--- config.mk ---
export PLATFORM = asap7
export DESIGN_NAME = mem_wb_stage_flat
export DESIGN_NICKNAME = d
export VERILOG_FILES = /design/src/rtl/mem_wb_stage_pkg.sv /design/src/rtl/mem_wb_stage_if.sv /design/src/rtl/mem_wb_stage_reg.sv /design/src/rtl/mem_wb_stage.sv /design/src/flat_wrapper.sv
export SDC_FILE = /design/constraint.sdc
export NUM_CORES = 1
export LEC_CHECK = 0
export BUFFER_PORTS_ARGS = -buffer_cell BUFx2_ASAP7_75t_R
export CORE_AREA = 0.5 0.5 15.3 15.5
export CORNER = WC
export DETAILED_ROUTE_END_ITERATION = 7
export DIE_AREA = 0 0 15.8 16
export PLACE_DENSITY = 0.81
export SLEW_MARGIN = 20
export SYNTH_ARGS = -nofsm -noshare
export SYNTH_HDL_FRONTEND = slang
export SYNTH_SLANG_ARGS = --single-unit
--- constraint.sdc ---
# times in ps, capacitances in fF
create_clock -name clk -period 423 [get_ports clk]
set_clock_uncertainty 10 [all_clocks]
set_input_delay 42.3 -clock clk [delete_from_list [all_inputs] [get_ports clk]]
set_output_delay 42.3 -clock clk [all_outputs]
set_load 1 [all_outputs]
--- src/rtl/mem_wb_stage_pkg.sv ---
// mips_pkg: shared widths, constants and FSM state type for the MEM/WB stage
package mips_pkg;
   localparam int DATA_W = 32;
   localparam int REG_W = 5;
   localparam int WB_W = 2;
   localparam int TIMEOUT_MAX = 15;
   localparam logic [DATA_W-1:0] BUBBLE_DATA = 32'hDEADBEEF;
   typedef enum logic {IDLE, ACCESS} state_t;
endpackage

--- src/rtl/mem_wb_stage_if.sv ---
// mem_wb_stage_if: data-memory request/acknowledge port of the MEM/WB stage
interface mem_wb_stage_if;
   import mips_pkg::*;
   logic dmem_req;
   logic dmem_we;
   logic dmem_ack;
   logic [DATA_W-1:0] dmem_addr;
   logic [DATA_W-1:0] dmem_wdata;
   logic [DATA_W-1:0] dmem_rdata;
   modport master(output dmem_req, dmem_we, dmem_addr, dmem_wdata, input dmem_ack, dmem_rdata);
   modport slave(input dmem_req, dmem_we, dmem_addr, dmem_wdata, output dmem_ack, dmem_rdata);
endinterface

--- src/rtl/mem_wb_stage_reg.sv ---
// mem_wb_reg: MEM/WB pipeline registers with independent wb/valid, field and read-data loads
module mem_wb_reg import mips_pkg::*; (
   input  logic              clk,
   input  logic              rst_n,
   input  logic              ld_wb,
   input  logic              ld_fields,
   input  logic              ld_rd,
   input  logic [WB_W-1:0]   wb_nxt,
   input  logic              valid_nxt,
   input  logic [DATA_W-1:0] rd_nxt,
   input  logic [DATA_W-1:0] alu_nxt,
   input  logic [REG_W-1:0]  wr_nxt,
   output logic [WB_W-1:0]   wb_out,
   output logic              valid_out,
   output logic [DATA_W-1:0] read_data_out,
   output logic [DATA_W-1:0] alu_out,
   output logic [REG_W-1:0]  writereg_out
);
   always_ff @(posedge clk or negedge rst_n) begin
      if (!rst_n) begin
         wb_out <= '0;
         valid_out <= 1'b0;
         read_data_out <= '0;
         alu_out <= '0;
         writereg_out <= '0;
      end else begin
         if (ld_wb) begin
            wb_out <= wb_nxt;
            valid_out <= valid_nxt;
         end
         if (ld_fields) begin
            alu_out <= alu_nxt;
            writereg_out <= wr_nxt;
         end
         if (ld_rd) read_data_out <= rd_nxt;
      end
   end
endmodule

--- src/rtl/mem_wb_stage.sv ---
// mem_wb_stage: MEM stage with data-memory handshake FSM feeding MEM/WB; MEM_TIMEOUT_EN adds err/timeout
module mem_wb_stage import mips_pkg::*; (
   input  logic              clk,
   input  logic              rst_n,
   input  logic              ce,
   input  logic [DATA_W-1:0] pc,
   input  logic [WB_W-1:0]   wb,
   input  logic              memwrite,
   input  logic              memread,
   input  logic              branch,
   input  logic              zero,
   input  logic [DATA_W-1:0] alu_in,
   input  logic [DATA_W-1:0] rt_data,
   input  logic [REG_W-1:0]  writereg,
   mem_wb_stage_if.master    mem,
   output logic              stall,
   output logic              pcsrc,
   output logic [DATA_W-1:0] branch_pc,
   output logic [WB_W-1:0]   wb_out,
   output logic [DATA_W-1:0] read_data_out,
   output logic [DATA_W-1:0] alu_out,
   output logic [REG_W-1:0]  writereg_out,
   output logic              valid_out
`ifdef MEM_TIMEOUT_EN
   ,
   output logic              err
`endif
);
   state_t state, state_nxt;
   logic [WB_W-1:0] wb_h;
   logic [REG_W-1:0] wr_h;
   logic launch, pass, done, tmo;
   assign pcsrc = branch & zero & ce;
   assign branch_pc = pc;
   assign mem.dmem_req = state == ACCESS;
   assign launch = state == IDLE && ce && (memread || memwrite);
   assign pass = state == IDLE && ce && !(memread || memwrite);
   assign done = state == ACCESS && mem.dmem_ack;
   assign stall = launch || state == ACCESS;
`ifdef MEM_TIMEOUT_EN
   logic [3:0] cnt;
   // fires on the edge that would bring the counter to TIMEOUT_MAX
   assign tmo = state == ACCESS && !mem.dmem_ack && cnt == 4'(TIMEOUT_MAX - 1);
   always_ff @(posedge clk or negedge rst_n) begin
      if (!rst_n) begin
         cnt <= '0;
         err <= 1'b0;
      end else begin
         if (launch) cnt <= '0;
         else if (state == ACCESS && !mem.dmem_ack) cnt <= cnt + 4'd1;
         if (tmo) err <= 1'b1;
      end
   end
`else
   assign tmo = 1'b0;
`endif
   always_comb state_nxt = launch ? ACCESS : (done || tmo) ? IDLE : state;
   always_ff @(posedge clk or negedge rst_n) begin
      if (!rst_n) begin
         state <= IDLE;
         mem.dmem_we <= 1'b0;
         mem.dmem_addr <= '0;
         mem.dmem_wdata <= '0;
         wb_h <= '0;
         wr_h <= '0;
      end else begin
         state <= state_nxt;
         if (launch) begin
            mem.dmem_addr <= alu_in;
            mem.dmem_wdata <= rt_data;
            mem.dmem_we <= memwrite;
            wb_h <= wb;
            wr_h <= writereg;
         end
      end
   end
   // stalled cycles without completion load a bubble (wb=00, valid=0)
   mem_wb_reg u_reg (
      .clk(clk),
      .rst_n(rst_n),
      .ld_wb(stall || pass),
      .ld_fields(done || pass),
      .ld_rd((done && !mem.dmem_we) || tmo),
      .wb_nxt(done ? wb_h : pass ? wb : '0),
      .valid_nxt(done || tmo || pass),
      .rd_nxt(tmo ? BUBBLE_DATA : mem.dmem_rdata),
      .alu_nxt(done ? mem.dmem_addr : alu_in),
      .wr_nxt(done ? wr_h : writereg),
      .wb_out(wb_out),
      .valid_out(valid_out),
      .read_data_out(read_data_out),
      .alu_out(alu_out),
      .writereg_out(writereg_out)
   );
endmodule

--- src/flat_wrapper.sv ---
// flat-port wrapper written by rule: the top's interface ports become plain ports
module mem_wb_stage_flat import mips_pkg::*;
  (clk, rst_n, ce, pc, wb, memwrite, memread, branch, zero, alu_in, rt_data, writereg, stall, pcsrc, branch_pc, wb_out, read_data_out, alu_out, writereg_out, valid_out, mem_dmem_req, mem_dmem_we, mem_dmem_addr, mem_dmem_wdata, mem_dmem_ack, mem_dmem_rdata);
  mem_wb_stage_if mem_i ();
  input  logic clk;
  input  logic rst_n;
  input  logic ce;
  input  logic [DATA_W-1:0] pc;
  input  logic [WB_W-1:0] wb;
  input  logic memwrite;
  input  logic memread;
  input  logic branch;
  input  logic zero;
  input  logic [DATA_W-1:0] alu_in;
  input  logic [DATA_W-1:0] rt_data;
  input  logic [REG_W-1:0] writereg;
  output logic stall;
  output logic pcsrc;
  output logic [DATA_W-1:0] branch_pc;
  output logic [WB_W-1:0] wb_out;
  output logic [DATA_W-1:0] read_data_out;
  output logic [DATA_W-1:0] alu_out;
  output logic [REG_W-1:0] writereg_out;
  output logic valid_out;
  output wire logic [$bits(mem_i.dmem_req)-1:0] mem_dmem_req;
  output wire logic [$bits(mem_i.dmem_we)-1:0] mem_dmem_we;
  output wire logic [$bits(mem_i.dmem_addr)-1:0] mem_dmem_addr;
  output wire logic [$bits(mem_i.dmem_wdata)-1:0] mem_dmem_wdata;
  input wire logic [$bits(mem_i.dmem_ack)-1:0] mem_dmem_ack;
  input wire logic [$bits(mem_i.dmem_rdata)-1:0] mem_dmem_rdata;
  assign mem_dmem_req = mem_i.dmem_req;
  assign mem_dmem_we = mem_i.dmem_we;
  assign mem_dmem_addr = mem_i.dmem_addr;
  assign mem_dmem_wdata = mem_i.dmem_wdata;
  assign mem_i.dmem_ack = mem_dmem_ack;
  assign mem_i.dmem_rdata = mem_dmem_rdata;
  mem_wb_stage u_core (.clk(clk), .rst_n(rst_n), .ce(ce), .pc(pc), .wb(wb), .memwrite(memwrite), .memread(memread), .branch(branch), .zero(zero), .alu_in(alu_in), .rt_data(rt_data), .writereg(writereg), .mem(mem_i), .stall(stall), .pcsrc(pcsrc), .branch_pc(branch_pc), .wb_out(wb_out), .read_data_out(read_data_out), .alu_out(alu_out), .writereg_out(writereg_out), .valid_out(valid_out));
endmodule
== Word-level counts from Yosys, hierarchy flattened ==
Index checks and enable logic that the tools add are counted.
Word-level totals
  register bits after elaboration: 145
  bits of input ports: 143
  output and inout bits: 172
Operators by class
  bitwise logic cells: 3
  reduce and logical (&&, ||, !) cells: 12
  multiplexer cells: 6
Operator list (number)
  two-way mux 32 bit: 1
  logical AND 1 bit: 5
  two-way mux 5 bit: 1
  logical OR 1 bit: 4
  two-way mux 2 bit: 2
  AND 1 bit: 2
  logical NOT 1 bit: 2
  two-way mux 1 bit: 2
  nonzero test 2 bit: 1
  NOT 1 bit: 1

== Longest topological paths before layout ==
  depth after elaboration: 5
  mapped depth: 5
  mapped depth without buffers: 3

== Hierarchy ==
From an unflattened synthesis, not the netlist that was laid out.
Second synthesis, totals
  cell total of the unflattened synthesis: 745
  area total of the unflattened synthesis: 107.207 um^2
Modules (own cells, without submodules)
  mem_wb_stage: times used 1, area an instance 61.338 um^2, cells an instance 441
  mem_wb_reg: times used 1, area an instance 45.869 um^2, cells an instance 304

== Worst setup path before layout ==
OpenSTA, ideal clock, no wires.
  path type: register -> register
  from: register u_core.state (netlist: u_core.mem.dmem_req)
  to: register u_core.u_reg.alu_out[10]
  data required time: 378.4 ps
  slack: 42.5 ps
  buffers on the path: 1
  data arrival time: 335.9 ps
  library setup time: 34.6 ps
  stages on the path, launching flop included: 5
  clock period less this slack: 380.5 ps
  cells stage by stage: DFFASRHQNx1 -> AND2x4 -> AOI22x1 -> BUFx6f -> OA31x2
Between the ends
  word-level cells in the longest chain between the ends: 4
  elaborated cells between the ends (all ways): 6
  those cells by class: mux (1); bitwise (1); reduce/logical (4)
Ends and longest elaborated chain
  start, declared: RTL line mem_wb_stage.sv:29  | state_t state, state_nxt;
  start signal, assigned: RTL line mem_wb_stage.sv:67  | state <= state_nxt;
  NOT 1 bit: RTL line mem_wb_stage.sv:37  | assign pass = state == IDLE && ce && !(memread || memwrite);
  logical AND 1 bit (2 in series): RTL line mem_wb_stage.sv:37
  logical OR 1 bit: RTL line mem_wb_stage.sv:82  | .ld_fields(done || pass),
  end signal, assigned: RTL line mem_wb_stage_reg.sv:32  | alu_out <= alu_nxt;
  end, declared: RTL line mem_wb_stage_reg.sv:16  | output logic [DATA_W-1:0] alu_out,
Several ways; a longest one is shown, not always the timed one.
A chain may end at the register's enable or synchronous reset.

== Final worst setup path ==
  from: register u_core.state (netlist: u_core.mem.dmem_req)
  to: output stall
Between the ends
  word-level cells in the longest chain between the ends: 4
Ends and longest elaborated chain
  NOT 1 bit: RTL line mem_wb_stage.sv:36  | assign launch = state == IDLE && ce && (memread || memwrite);
  logical AND 1 bit (2 in series): RTL line mem_wb_stage.sv:36
  logical OR 1 bit (*): RTL line mem_wb_stage.sv:39  | assign stall = launch || state == ACCESS;
  end, declared: RTL line flat_wrapper.sv:17  | output logic stall;
Every way passes the cells marked *; elsewhere a longest branch is shown, timed or not.

==> summary.txt <==
Gr usage total -> 13.4%
TritonCTS Buffers -> 17
Setup violators final -> 0
R2R Path End -> u_core.u_reg.wb_out[0]$_DFFE_PN0P_
Gate Count Post-Synth -> 762
Power per Cell Area -> 7720 nW/um2
FF-to-FF Start -> u_core.mem.dmem_req$_DFFE_PN0P_
Vias -> 9619
CTS tree -> done
Critical Path RT -> 371 ps
WL per Instance -> 1.90 um
Period utilization -> 97.9%
Initial drt markers -> 308
Proportion of layout cells with a drive suffix above 1 -> 51.4%
Core Rows -> 55
Antenna Nets Post-Route -> 0
P_sw -> 383 uW
Logic pwr share -> 38.5%
Peak VDD IR -> 2860 uV
Final worst slack -> 8.88 ps
CP arrival -> 362 ps
Worst skew pair latency -> 124 ps
H-tree depth -> 4
Detail Placement HPWL -> 1.73 mm
# nets final -> 1476
Pre-antenna DRT Iters -> 4
Leakage -> 1.51 uW
Non-Filler Instances -> 1456
Clock root buffer -> BUFx4
Yosys warns -> 1
Max Slew Vio Count -> 0
Final Critical Period -> 414 ps
Gr ovfl total -> 0
P&R area growth vs syn -> 41.3%
Clock Pin Slew Worst Setup and Hold Paths -> 23 ps
Peak Freq -> 2410 MHz
Fin. Hold Viols -> 0
Area contributors post-synth -> DFFASRHQNx1 (50%), AO21x1 (8.4%), OA31x2 (7.4%)
Critical Path Sink Type -> primary output
First-pass GRT wire length -> 4.38 mm
N_diodes -> 0
Setup TNS -> 0 ps
Worst reg-to-reg path cell count -> 6
Startpoint Class -> flop
Number of max-cap violations -> 0
RSZ-0062 raised after global routing -> yes
Pint -> 815 uW
Setup CP Type -> flop to primary output
Min-delay src -> ce
Vias in the first global route -> 9251
Minimum setup slack among reg-to-reg paths -> 11 ps
Sw Share -> 31.9%
Mapped Avg Cell Area -> 0.144 um2
Initial Utilization -> 50.2%
Hold Path End -> u_core.u_reg.wb_out[1]$_DFFE_PN0P_
Clock power share -> 24.5%
Post-Syn Area -> 110 um2
Largest net degree at the start of global routing -> 70
Die area -> 253 um2
Netlist cell types -> 24
I/O pins -> 315
Top cell type's share of synthesized area -> 50.0%
Main flop type after synthesis -> DFFASRHQNx1
GP Congestion -> 0.548
Flop pwr share -> 37.0%
Worst Tran Pin Value -> 197 ps
Asr flop ratio synth -> 100%
Crit-path max FO -> 3
IO buf count -> 250
Die H -> 16 um
Residual DRC -> 0
Max clock buf depth -> 2
Vias per inst -> 6.61
Yosys top cell by area -> DFFASRHQNx1
Synth cell count leaders -> DFFASRHQNx1 (145), INVx1 (145), AO21x1 (105), BUFx2 (82), AND2x2 (71)
Drt total wl -> 2.77 mm
Min-Delay Path Class -> input pin to flop
Die width -> 15.8 um
Status -> finished, final reports clean
Clock sinks -> 145
Seq/Total Area, Yosys -> 50.0%
Core box area -> 219 um2
Seq cells post-synth -> 145
Max-slew headroom -> 38.5%
Placed cell count -> 1198
Hold Path Stages -> 4
Setup WS pre-CTS -> 14.7 ps
==> cells by family (layout without fill, tap and decap cells) <==
family | after synthesis | after routing | share of synthesized area, %
buffers and inverters | 243 | 683 | 12.6
AOI/OAI and AO/OA | 225 | 225 | 25.1
and+or+nand+nor | 148 | 148 | 12.3
DFF | 145 | 145 | 50.0
other | 1 | 145 | 0.0398
==> worst max path at each step <==
stage	from	endpoint	cells past startpoint
3_5_place_dp	u_core.mem.dmem_req$_DFFE_PN0P_	u_core.u_reg.read_data_out[10]$_DFFE_PN0P_	4
5_1_grt	u_core.mem.dmem_req$_DFFE_PN0P_	stall	5
2_1_floorplan	u_core.mem.dmem_req$_DFFE_PN0P_	u_core.u_reg.alu_out[10]$_DFFE_PN0P_	4
4_1_cts	u_core.mem.dmem_req$_DFFE_PN0P_	stall	5
3_3_place_gp	u_core.mem.dmem_req$_DFFE_PN0P_	u_core.u_reg.alu_out[29]$_DFFE_PN0P_	4
6_report	u_core.mem.dmem_req$_DFFE_PN0P_	stall	3
==> state kept, by name, indices dropped and copies added (netlist names) <==
register                    count
u_core.u_reg.valid_out          1
u_core.u_reg.wb_out             2
u_core.mem.dmem_wdata          32
u_core.mem.dmem_we              1
u_core.u_reg.writereg_out       5
u_core.u_reg.read_data_out     32
u_core.mem.dmem_req             1
u_core.wb_h                     2
u_core.mem.dmem_addr           32
u_core.wr_h                     5
u_core.u_reg.alu_out           32
==> cells in the final DEF (no fill, tap or decap), types with 5 or more instances in the layout <==
cell type	instances
OA21x2	39
AO21x1	105
OA31x2	37
BUFx10	18
DFFASRHQNx1	145
BUFx2	477
INVx1	144
BUFx3	11
AND4x1	32
AO221x1	37
AND2x2	71
AND3x1	38
INVx4	5
TIEHIx1	145
BUFx6f	7
==> per-layer routing <==
layer  vias to the layer above  GRT usage, %  routed length [um]
M4                         206          4.08                 416
M5                          16          3.32                 110
M1                        3502             -                   -
M7                           -             0                   0
M2                        4997          29.8                 837
M6                           0         0.234                   4
M3                         898          28.2                1400
==> worst max-delay path, cell delays in order (launching register included) <==
cell,delay [ps]
DFFASRHQNx1,100
OA211x2,72
OR2x2,40
BUFx3,28
==> per-stage QoR <==
stage | util, % | total power (uW) | cell area, um2 | hold WS, ps
after floorplan | - | 725 | 116 | 4.05
after global placement | 60.8 | 865 | 133 | 63.8
after detailed placement | 60.8 | 871 | 133 | 64.2
after CTS | 70.7 | 1190 | 155 | 3.13
after global routing | 71.0 | 1240 | 155 | 3.91
final | 71.0 | 1200 | 155 | 6.75
==> power by group through the flow <==
stage                     Combinational [uW]  Clock (uW)  Sequential, uW
final                                    462         294             444
after detailed placement                 421           0             450
after global placement                   416           0             448
after CTS                                454         297             443
after global routing                     483         307             448
after floorplan                          279           0             446
==> repair_timing <==
action / in CTS / in global routing
setup buffers: 5 / 3
setup endpoints to repair: 2 / 37
hold buffers: 215 / 0
hold endpoints to repair: 213 / 0
gates cloned: 2 / 1
pin swaps: 1 / 2
==> layout make-up <==
cell class | instances | area [um2]
timing repair buffer | 504 | 38.1
clock buffer | 19 | 3.75
multi-input combinational | 373 | 41.1
fill | 1008 | 63.5
inverter | 146 | 6.44
clock inverter | 13 | 1.47
sequential | 145 | 55.0
tie | 145 | 6.34
tap | 110 | 3.21
timing repair inverter | 1 | 0.0583
No activity file was read; power rests on OpenSTA's default activity.
